===== config.mk =====
export PLATFORM = asap7
export DESIGN_NAME = key_schedule_ctrl_flat
export DESIGN_NICKNAME = d
export VERILOG_FILES = /design/src/rtl/key_schedule_if.sv /design/src/rtl/key_schedule_ctrl.sv /design/src/flat_wrapper.sv
export SDC_FILE = /design/constraint.sdc
export NUM_CORES = 2
export LEC_CHECK = 0
export CELL_PAD_IN_SITES_DETAIL_PLACEMENT = 0
export CELL_PAD_IN_SITES_GLOBAL_PLACEMENT = 1
export CORE_ASPECT_RATIO = 0.9
export CORE_MARGIN = 1
export CORE_UTILIZATION = 33
export CORNER = WC
export CTS_CLUSTER_SIZE = 28
export DETAILED_ROUTE_END_ITERATION = 8
export DONT_BUFFER_PORTS = 1
export PLACE_DENSITY_LB_ADDON = 0.1
export SLEW_MARGIN = 15
export SYNTH_ARGS = -nofsm -noshare
export SYNTH_HDL_FRONTEND = slang
export SYNTH_SLANG_ARGS = --single-unit

===== constraint.sdc =====
# times in ps, capacitances in fF
create_clock -name clk -period 3900 [get_ports clk]
set_input_delay 195 -clock clk [delete_from_list [all_inputs] [get_ports clk]]
set_output_delay 195 -clock clk [all_outputs]
set_load 2 [all_outputs]

===== src/rtl/key_schedule_if.sv =====
// Key-schedule handshake and read-port bundle.
// start is a request that takes effect only in a cycle where ready=1
// (start & ready = accept, cipher_key sampled on that edge).
// key_valid qualifies key_out/key_round. There is no back-pressure.
// abort cancels a schedule that is in progress.
// rd_round/rd_key form an independent combinational read port.
interface key_schedule_if #(
  parameter int LENGTH = 128
) ();
  logic              start;
  logic [LENGTH-1:0] cipher_key;
  logic              abort;
  logic              ready;
  logic              key_valid;
  logic [LENGTH-1:0] key_out;
  logic [3:0]        key_round;
  logic              done;
  logic [3:0]        rd_round;
  logic [LENGTH-1:0] rd_key;

  modport master (
    output start, cipher_key, abort, rd_round,
    input  ready, key_valid, key_out, key_round, done, rd_key
  );

  modport slave (
    input  start, cipher_key, abort, rd_round,
    output ready, key_valid, key_out, key_round, done, rd_key
  );
endinterface


===== src/rtl/key_schedule_ctrl.sv =====
// AES-128 key schedule controller: presents one round key per cycle,
// starting with round 0 (the cipher key itself) and ending with round ROUNDS.
// The round function works on the AES-128 word layout (word 0 in [127:96]),
// so LENGTH is expected to stay at 128.
// Optional macro KEY_SCHED_STORE_EN builds a (ROUNDS+1)-entry round-key store
// with per-entry valid bits behind the rd_round/rd_key read port.
module key_schedule_ctrl #(
  parameter int LENGTH = 128,
  parameter int ROUNDS = 10
) (
  input  logic           clk,
  input  logic           rst_n,
  key_schedule_if.slave  bus,
  output logic           state_dbg
);

  localparam logic [3:0] LAST = 4'(ROUNDS);

  typedef enum logic {IDLE = 1'b0, EXPAND = 1'b1} state_t;

  state_t            state;
  logic              ready;
  logic              key_valid;
  logic              done;
  logic [LENGTH-1:0] key_out;
  logic [3:0]        key_round;

  logic [3:0]        next_round;
  logic [LENGTH-1:0] next_key;
  logic              accept;
  logic              step;

  // GF(2^8) multiply with the AES polynomial x^8+x^4+x^3+x+1.
  function automatic logic [7:0] gf_mul(input logic [7:0] a, input logic [7:0] b);
    logic [7:0] p;
    logic [7:0] x;
    p = '0;
    x = a;
    for (int i = 0; i < 8; i++) begin
      if (b[i]) p = p ^ x;
      x = {x[6:0], 1'b0} ^ (x[7] ? 8'h1b : 8'h00);
    end
    return p;
  endfunction

  // S-box as multiplicative inverse (a^254, 0 maps to 0) followed by the affine map.
  function automatic logic [7:0] sbox(input logic [7:0] a);
    logic [7:0] sq;
    logic [7:0] inv;
    sq  = gf_mul(a, a);
    inv = sq;
    for (int i = 2; i < 8; i++) begin
      sq  = gf_mul(sq, sq);
      inv = gf_mul(inv, sq);
    end
    return inv ^ {inv[6:0], inv[7]} ^ {inv[5:0], inv[7:6]} ^
           {inv[4:0], inv[7:5]} ^ {inv[3:0], inv[7:4]} ^ 8'h63;
  endfunction

  // Round constant for round r (1-based): 01,02,04,...,80,1b,36.
  function automatic logic [7:0] rcon(input logic [3:0] r);
    logic [7:0] c;
    c = 8'h01;
    for (int i = 1; i < 16; i++) begin
      if (4'(i) < r) c = {c[6:0], 1'b0} ^ (c[7] ? 8'h1b : 8'h00);
    end
    return c;
  endfunction

  // One KeyExpansion round: previous round key in, round key r out.
  function automatic logic [LENGTH-1:0] expand_round(input logic [LENGTH-1:0] k,
                                                     input logic [3:0] r);
    logic [31:0] w0, w1, w2, w3, rot, temp, n0, n1, n2, n3;
    w0   = k[127:96];
    w1   = k[95:64];
    w2   = k[63:32];
    w3   = k[31:0];
    rot  = {w3[23:0], w3[31:24]};
    temp = {sbox(rot[31:24]), sbox(rot[23:16]), sbox(rot[15:8]), sbox(rot[7:0])} ^
           {rcon(r), 24'h000000};
    n0   = w0 ^ temp;
    n1   = w1 ^ n0;
    n2   = w2 ^ n1;
    n3   = w3 ^ n2;
    return {n0, n1, n2, n3};
  endfunction

  // The single expansion instance always works from the registered key.
  always_comb begin
    next_round = key_round + 4'd1;
    next_key   = expand_round(key_out, next_round);
    accept     = (state == IDLE) && bus.start && !bus.abort;
    step       = (state == EXPAND) && !bus.abort && (key_round != LAST);
  end

  // Control FSM with registered outputs; leaving EXPAND clears valid/done.
  always_ff @(posedge clk or negedge rst_n) begin
    if (!rst_n) begin
      state     <= IDLE;
      ready     <= 1'b1;
      key_valid <= 1'b0;
      done      <= 1'b0;
      key_out   <= '0;
      key_round <= '0;
    end else begin
      case (state)
        IDLE: begin
          if (accept) begin
            state     <= EXPAND;
            ready     <= 1'b0;
            key_valid <= 1'b1;
            key_out   <= bus.cipher_key;
            key_round <= '0;
            done      <= (LAST == 4'd0);
          end
        end
        EXPAND: begin
          if (bus.abort || key_round == LAST) begin
            state     <= IDLE;
            ready     <= 1'b1;
            key_valid <= 1'b0;
            done      <= 1'b0;
          end else begin
            key_out   <= next_key;
            key_round <= next_round;
            done      <= (next_round == LAST);
          end
        end
        default: state <= IDLE;
      endcase
    end
  end

`ifdef KEY_SCHED_STORE_EN
  logic [LENGTH-1:0] store_mem [ROUNDS+1];
  logic [ROUNDS:0]   store_vld;
  logic [3:0]        wr_idx;
  logic [LENGTH-1:0] wr_data;

  // Entries are written as the key is loaded into key_out, so an entry is
  // readable in the same cycle its key is presented.
  always_comb begin
    wr_idx  = accept ? 4'd0 : next_round;
    wr_data = accept ? bus.cipher_key : next_key;
  end

  // Valid bits: cleared on every accepted start and by reset; survive abort.
  always_ff @(posedge clk or negedge rst_n) begin
    if (!rst_n) begin
      store_vld <= '0;
    end else if (accept) begin
      store_vld    <= '0;
      store_vld[0] <= 1'b1;
    end else if (step) begin
      store_vld[wr_idx] <= 1'b1;
    end
  end

  // Store data needs no reset; the valid bits gate every read.
  always_ff @(posedge clk) begin
    if (accept || step) store_mem[wr_idx] <= wr_data;
  end

  // Out-of-range or never-written entries read as zero.
  always_comb begin
    bus.rd_key = '0;
    if (bus.rd_round <= LAST && store_vld[bus.rd_round]) bus.rd_key = store_mem[bus.rd_round];
  end
`else
  logic unused_rd;
  assign unused_rd  = ^bus.rd_round;
  assign bus.rd_key = '0;
`endif

  assign bus.ready     = ready;
  assign bus.key_valid = key_valid;
  assign bus.done      = done;
  assign bus.key_out   = key_out;
  assign bus.key_round = key_round;
  assign state_dbg     = (state == EXPAND);

endmodule


===== src/flat_wrapper.sv =====
// flat-port wrapper written by rule: the top's interface ports become plain ports
module key_schedule_ctrl_flat 
#(
  parameter int LENGTH = 128,
  parameter int ROUNDS = 10
)
  (clk, rst_n, state_dbg, bus_start, bus_cipher_key, bus_abort, bus_rd_round, bus_ready, bus_key_valid, bus_key_out, bus_key_round, bus_done, bus_rd_key);
  key_schedule_if #(.LENGTH(LENGTH)) bus_i ();
  input  logic clk;
  input  logic rst_n;
  output logic state_dbg;
  input wire logic [$bits(bus_i.start)-1:0] bus_start;
  input wire logic [$bits(bus_i.cipher_key)-1:0] bus_cipher_key;
  input wire logic [$bits(bus_i.abort)-1:0] bus_abort;
  input wire logic [$bits(bus_i.rd_round)-1:0] bus_rd_round;
  output wire logic [$bits(bus_i.ready)-1:0] bus_ready;
  output wire logic [$bits(bus_i.key_valid)-1:0] bus_key_valid;
  output wire logic [$bits(bus_i.key_out)-1:0] bus_key_out;
  output wire logic [$bits(bus_i.key_round)-1:0] bus_key_round;
  output wire logic [$bits(bus_i.done)-1:0] bus_done;
  output wire logic [$bits(bus_i.rd_key)-1:0] bus_rd_key;
  assign bus_i.start = bus_start;
  assign bus_i.cipher_key = bus_cipher_key;
  assign bus_i.abort = bus_abort;
  assign bus_i.rd_round = bus_rd_round;
  assign bus_ready = bus_i.ready;
  assign bus_key_valid = bus_i.key_valid;
  assign bus_key_out = bus_i.key_out;
  assign bus_key_round = bus_i.key_round;
  assign bus_done = bus_i.done;
  assign bus_rd_key = bus_i.rd_key;
  key_schedule_ctrl #(.LENGTH(LENGTH), .ROUNDS(ROUNDS)) u_core (.clk(clk), .rst_n(rst_n), .bus(bus_i), .state_dbg(state_dbg));
endmodule

=== Word level (Yosys, flattened, before mapping) ===
Index checks and enable logic that the tools add are counted.

* $lt $le $gt $ge: 14
* Multiplexer cells: 796
* Add/subtract/negate cells: 1
* Reductions and logical operators: 6
* Equality and inequality tests: 5
* Bitwise gates (word level): 739

{| class="wikitable"
|+ Operators by type and width
! kind !! number
|-
| 8-bit bitwise XOR || 728
|-
| 8-bit 2-to-1 mux || 429
|-
| 5-bit 2-to-1 mux || 349
|-
| 128-bit 2-to-1 mux || 2
|-
| 128-bit case mux with 2 select lines || 1
|-
| 32-bit bitwise XOR || 5
|-
| 4-bit less-than comparator (first input constant) || 7
|-
| 3-bit by 4-bit less-than comparator with 1-bit output (first input constant) || 4
|-
| 4-bit NOT || 4
|-
| 4-bit equality test (second input constant) || 2
|-
| 2-bit by 4-bit less-than comparator with 1-bit output (first input constant) || 2
|-
| 4-bit 2-to-1 mux || 2
|-
| 1-bit case mux with 2 select lines || 4
|-
| 4-bit case mux with 2 select lines || 1
|-
| 3-bit by 8-bit bitwise XOR with 8-bit output || 1
|-
| 1-bit 2-to-1 mux || 7
|-
| 4-bit by 1-bit adder with 4-bit output (second input constant) || 1
|-
| 1-bit by 4-bit less-than comparator with 1-bit output (first input constant) || 1
|-
| 2-bit != test (second input constant) || 2
|-
| 2-bit AND reduction || 2
|-
| 1-bit logical AND || 2
|-
| 2-bit 2-to-1 mux || 1
|-
| 2-bit by 1-bit != test with 1-bit output (second input constant) || 1
|-
| 1-bit logical NOT || 1
|-
| 2 further kinds || 2
|}

* Logic and storage cells: 1567
* Input port bits: 136
* Output and inout port bits: 264
* Bits in registers: 136

=== Longest topological paths before layout ===
* Word-level depth: 139
* Depth in mapped cells: 61
* Gate-level depth less buffers: 50

=== Worst setup path after synthesis ===
No wires, ideal clock.

* Path kind: register to register
* Start point: reg u_core.key_out[17], in the netlist u_core.bus.key_out[17]
* End point: reg u_core.key_out[24], in the netlist u_core.bus.key_out[24]
* Clock period less this slack: 2877.5 ps
* Setup slack: 1022.5 ps
* Stages on the path, launching flop included: 56
* Arrival: 2843.0 ps
* Setup time: 34.5 ps
* Path buffers: 6
* Data required time: 3865.5 ps
* Cells stage by stage: DFFASRHQNx1 BUFx6f XOR2x2 XNOR2x2 OR3x1 OA211x2 OA211x2 OR4x1 BUFx6f XNOR2x1 AND4x2 OR3x1 BUFx3 AND3x1 XNOR2x2 XNOR2x1 XNOR2x2 AND2x2 [20 not listed] OA211x2 NOR2x1 XNOR2x2 XNOR2x2 XNOR2x1 XOR2x2 XNOR2x1 XNOR2x2 AND2x2 OR3x1 AND3x1 OR3x1 AO22x1 OA211x2 OR3x1 NAND3x1 AND5x1 AO211x2

* Word-level cells in the longest chain between the ends: 134
* Elaborated cells between the ends (all ways): 369
* Those cells by class: mux (184); bitwise (185)

{| class="wikitable"
|+ Ends and longest elaborated chain
! item !! line !! source
|-
| from (decl) || key_schedule_ctrl.sv:25 || <nowiki>logic [LENGTH-1:0] key_out;</nowiki>
|-
| from (signal assigned) || key_schedule_ctrl.sv:112 || <nowiki>key_out <= bus.cipher_key;</nowiki>
|-
| from (signal assigned) || key_schedule_ctrl.sv:124 || <nowiki>key_out <= next_key;</nowiki>
|-
| 8-bit 2-to-1 mux || key_schedule_ctrl.sv:40 || <nowiki>if (b[i]) p = p ^ x;</nowiki>
|-
| 8-bit bitwise XOR || key_schedule_ctrl.sv:40 ||
|-
| 8-bit 2-to-1 mux || key_schedule_ctrl.sv:40 ||
|-
| 8-bit bitwise XOR || key_schedule_ctrl.sv:40 ||
|-
| 8-bit 2-to-1 mux || key_schedule_ctrl.sv:40 ||
|-
| 8-bit bitwise XOR || key_schedule_ctrl.sv:40 ||
|-
| 8-bit 2-to-1 mux || key_schedule_ctrl.sv:40 ||
|-
| 8-bit bitwise XOR || key_schedule_ctrl.sv:40 ||
|-
| [118 not listed] || n/a ||
|-
| 4-bit NOT (no source line) (*) || n/a ||
|-
| 32-bit bitwise XOR (*) || key_schedule_ctrl.sv:79 || <nowiki>temp = {sbox(rot[31:24]), sbox(rot[23:16]), sbox(rot[15:8]), sbox(rot[7:0])} ^</nowiki>
|-
| 32-bit bitwise XOR (*) || key_schedule_ctrl.sv:81 || <nowiki>n0 = w0 ^ temp;</nowiki>
|-
| 32-bit bitwise XOR (*) || key_schedule_ctrl.sv:82 || <nowiki>n1 = w1 ^ n0;</nowiki>
|-
| 32-bit bitwise XOR (*) || key_schedule_ctrl.sv:83 || <nowiki>n2 = w2 ^ n1;</nowiki>
|-
| 32-bit bitwise XOR (*) || key_schedule_ctrl.sv:84 || <nowiki>n3 = w3 ^ n2;</nowiki>
|-
| 128-bit 2-to-1 mux (*) || key_schedule_ctrl.sv:118 || <nowiki>if (bus.abort || key_round == LAST) begin</nowiki>
|-
| 128-bit case mux with 2 select lines (*) || key_schedule_ctrl.sv:106 || <nowiki>case (state)</nowiki>
|}

Every way passes the cells marked *; elsewhere a longest branch is shown, timed or not. The select of a mux whose other input is x is not followed.
A chain may end at the register's enable or synchronous reset.

=== Final worst setup path ===
Same ends and word-level chain as after synthesis.

==> summary.md <==
| Metric | Value |
|---|---|
| Via count | `68100` |
| Num CTS Buffers | `25` |
| Slew margin rel. | `0.254` |
| CP top delay family | `simple AND/OR/NAND/NOR gates` |
| First-pass GRT wire length | `slightly below 40000 um` |
| Setup_tns | `0 ps` |
| Slowest stage delay, CP | `~130 ps` |
| Total congestion overflow | `0` |
| Setup CP Type | `flop to flop` |
| WP depth | `50` |
| Cells after Synth | `7798` |
| Die width | `58.7 um` |
| Antenna cells | `0` |
| Syn Area/Cell | `0.122 um^2` |
| Min cycle time layout | `roughly 3500 ps` |
| Routed Antenna Nets | `0` |
| FMAX | `286 MHz` |
| Finished Layout Cells | `8189` |
| Area share of the leading cell type in the synthesized netlist | `0.330` |
| Initial Util | `0.332` |
| Share of cells above drive strength 1 | `0.543` |
| Synth warn | `1` |
| Vias in the first global route | `59500` |
| M3 usage | `0.202` |
| Worst slew pin tran | `239 ps` |
| Dpl cells | `8157` |
| GR Util All Layers | `0.104` |
| # clock sinks | `136` |
| R2R depth | `50` |
| Required @ worst endpoint | `just under 4000 ps` |
| Skew final | `10.4 ps` |
| # rows | `around 190` |
| Buf/Inv on CP | `1` |
| GPL Wtd Cong | `a little under 0.6` |
| Pin count of the biggest net entering global routing | `78` |
| Worst-skew pair later-pin latency | `between 100 and 150 ps` |
| Unique masters post-synth | `63` |
| Worst Path Max Fanout | `20` |
| DRC viols | `0` |
| Post-synthesis sequential area ratio | `0.0540` |
| Full die area | `3110 um^2` |
| Ports | `400` |
| Fillers | `14000` |
| Slew Viols, Final | `0` |
| Most frequent cell on the critical path | `OA211x2` |
| Slowest-stage cell, CP | `DFFASRHQNx1` |
| Area grow syn2layout | `-0.419%` |
| Synth area leader | `XNOR2x2` |
| Post-CTS setup buffers | `0` |
| Grt peak-use layer | `M2` |
| Final setup viols | `0` |
| Fin nets | `7754` |
| Hold_buf cts | `0` |
| GRT M4 Usage | `0.0255` |
| Routed wire length | `roughly 28000 um` |
| Synth top area cells | `XNOR2x2 33%, AND2x2 8.8%, DFFASRHQNx1 5.4%, XOR2x2 5.4%, AO21x1 4.7%` |
| Ys async rst share | `1.00` |
| RSZ-0062 raised after global routing | `no` |
| Yosys reg bits | `around 140` |
| Via density | `8.32` |
| Worst Setup Start Kind | `flop` |
| Port Buffers | `0` |
| Worst hold path class | `input pin to async pin` |
| Clk slew on worst S/H paths | `18 ps` |
| Number of DRC markers in iteration 0 | `between 1000 and 1500` |
| CTS tree | `built` |
| Primary FF master, synth | `DFFASRHQNx1` |
| Detailed Place HPWL | `21900 um` |
| Clk root buf | `BUFx16f` |
| M2 Use GR | `0.265` |
| Post-CTS Resized | `0` |
| Final hold vios | `0` |
| WL per Instance | `3.44 um` |
| Post-Syn Area | `954 um^2` |
| Clock buffer depth | `3` |
| DRT Pass-1 Iters | `4` |
| CP Data Arrival Time | `approximately 3600 ps` |
| H-tree depth | `4` |
| Core region area | `2880 um^2` |
| Total of max-cap violations | `0` |
| Period utilization | `0.896` |
| Status | `complete, no violations` |
| Die extent in y | `53.0 um` |
| Crit end category | `flop` |
==> synthesized netlist by cell type, drive strengths merged, types with 4 or more instances <==
cell type	number
AND2	969
AND3	387
AND4	83
AND5	7
AO21	523
AO211	73
AO22	40
AO221	44
AO222	17
AO31	11
AO32	47
AOI21	92
AOI211	41
AOI22	37
AOI221	4
BUF	516
DFFASRHQN	136
INV	331
NAND2	363
NAND3	81
NOR2	267
NOR3	63
OA21	313
OA211	190
OA22	7
OA222	20
OA31	11
OAI21	105
OAI22	22
OR2	87
OR3	348
OR4	66
OR5	6
XNOR2	2162
XOR2	323
==> path summary, 6_finish.rpt <==
path                                                      end                               start  slack [ps]
setup / recovery           u_core.bus.key_out[24]$_DFFE_PN0P_  u_core.bus.key_out[17]$_DFFE_PN0P_         405
hold / removal             u_core.bus.key_out[50]$_DFFE_PN0P_                               rst_n          57
setup reg to reg           u_core.bus.key_out[24]$_DFFE_PN0P_  u_core.bus.key_out[17]$_DFFE_PN0P_         405
hold reg to reg              u_core.bus.key_valid$_DFFE_PN0P_    u_core.bus.key_valid$_DFFE_PN0P_          84
max in group asynchronous        u_core.bus.ready$_DFFE_PN1P_                               rst_n        3613
min in group clk             u_core.bus.key_valid$_DFFE_PN0P_    u_core.bus.key_valid$_DFFE_PN0P_          84
==> metrics by stage <==
stage | cell area [um^2] | utilization | setup WS [ps] | hold slack (ps)
global route | 950 | 0.331 | 311 | 47.8
CTS | 950 | 0.331 | 416 | 39.4
finish | 950 | 0.331 | 405 | 57.4
detailed placement | 940 | 0.327 | 436 | 84.5
floorplan | 966 | - | 1022 | 80.2
global placement | 940 | 0.327 | 435 | 83.4
==> routing by layer <==
metal / routed length [um] / up-vias / part of all wire
M1: - / 25200 / -
M2: 12600 / 39900 / 0.45
M3: 13000 / 2706 / 0.46
M4: 1920 / 328 / 0.068
M5: 585 / 2 / 0.021
M6: 0 / 0 / 0
M7: 0 / - / 0
==> sequential cells by signal, indices dropped and copies added, names as in the netlist <==
signal,count
u_core.bus.done,1
u_core.state_dbg,1
u_core.bus.key_round,4
u_core.bus.key_valid,1
u_core.bus.ready,1
u_core.bus.key_out,128
==> area by class of cell <==
class	count	area, um^2	share of cell area
Sequential cell	136	51.6	0.0542
Clock inverter	1	0.0875	0.0000920
Clock buffer	31	9.96	0.0105
Tie cell	264	11.5	0.0121
Multi-Input combinational cell	6813	842	0.886
Tap cell	566	16.5	0.0174
Inverter	331	14.9	0.0157
Timing Repair Buffer	47	4.04	0.00425
==> cells by family after synthesis <==
group / after synthesis / synth area share
other: 2 / 0.0000917
buffers and inverters: 847 / 0.0639
adders and majority gates: 1 / 0.000137
AOI/OAI and AO/OA: 1600 / 0.196
DFF: 136 / 0.0540
and+or+nand+nor: 2727 / 0.266
xor gates and xnor gates: 2485 / 0.421
==> cells in the final DEF (no fill, tap or decap), drive strengths merged, types with 4 or more instances in the layout <==
cell	Yosys	routed
OAI22	22	22
OA222	20	20
AO31	11	11
INV	331	332
AOI221	4	4
AO32	47	47
NAND2	363	363
AO22	40	40
AOI21	92	92
OA211	190	190
TIELO	1	128
OAI21	105	105
AOI22	37	37
TIEHI	1	136
OR5	6	6
NOR2	267	267
XOR2	323	323
AO21	523	523
NAND3	81	81
OA21	313	313
AO222	17	17
OA22	7	7
AOI211	41	41
OR2	87	87
AND5	7	7
AND4	83	83
NOR3	63	63
AND2	969	969
AND3	387	387
OR3	348	348
DFFASRHQN	136	136
XNOR2	2162	2162
BUF	516	78
OA31	11	11
AO221	44	44
OR4	66	66
AO211	73	73
Power is not shown: default switching activity piles up to over one toggle a cycle in this logic, so the estimate is an artifact.
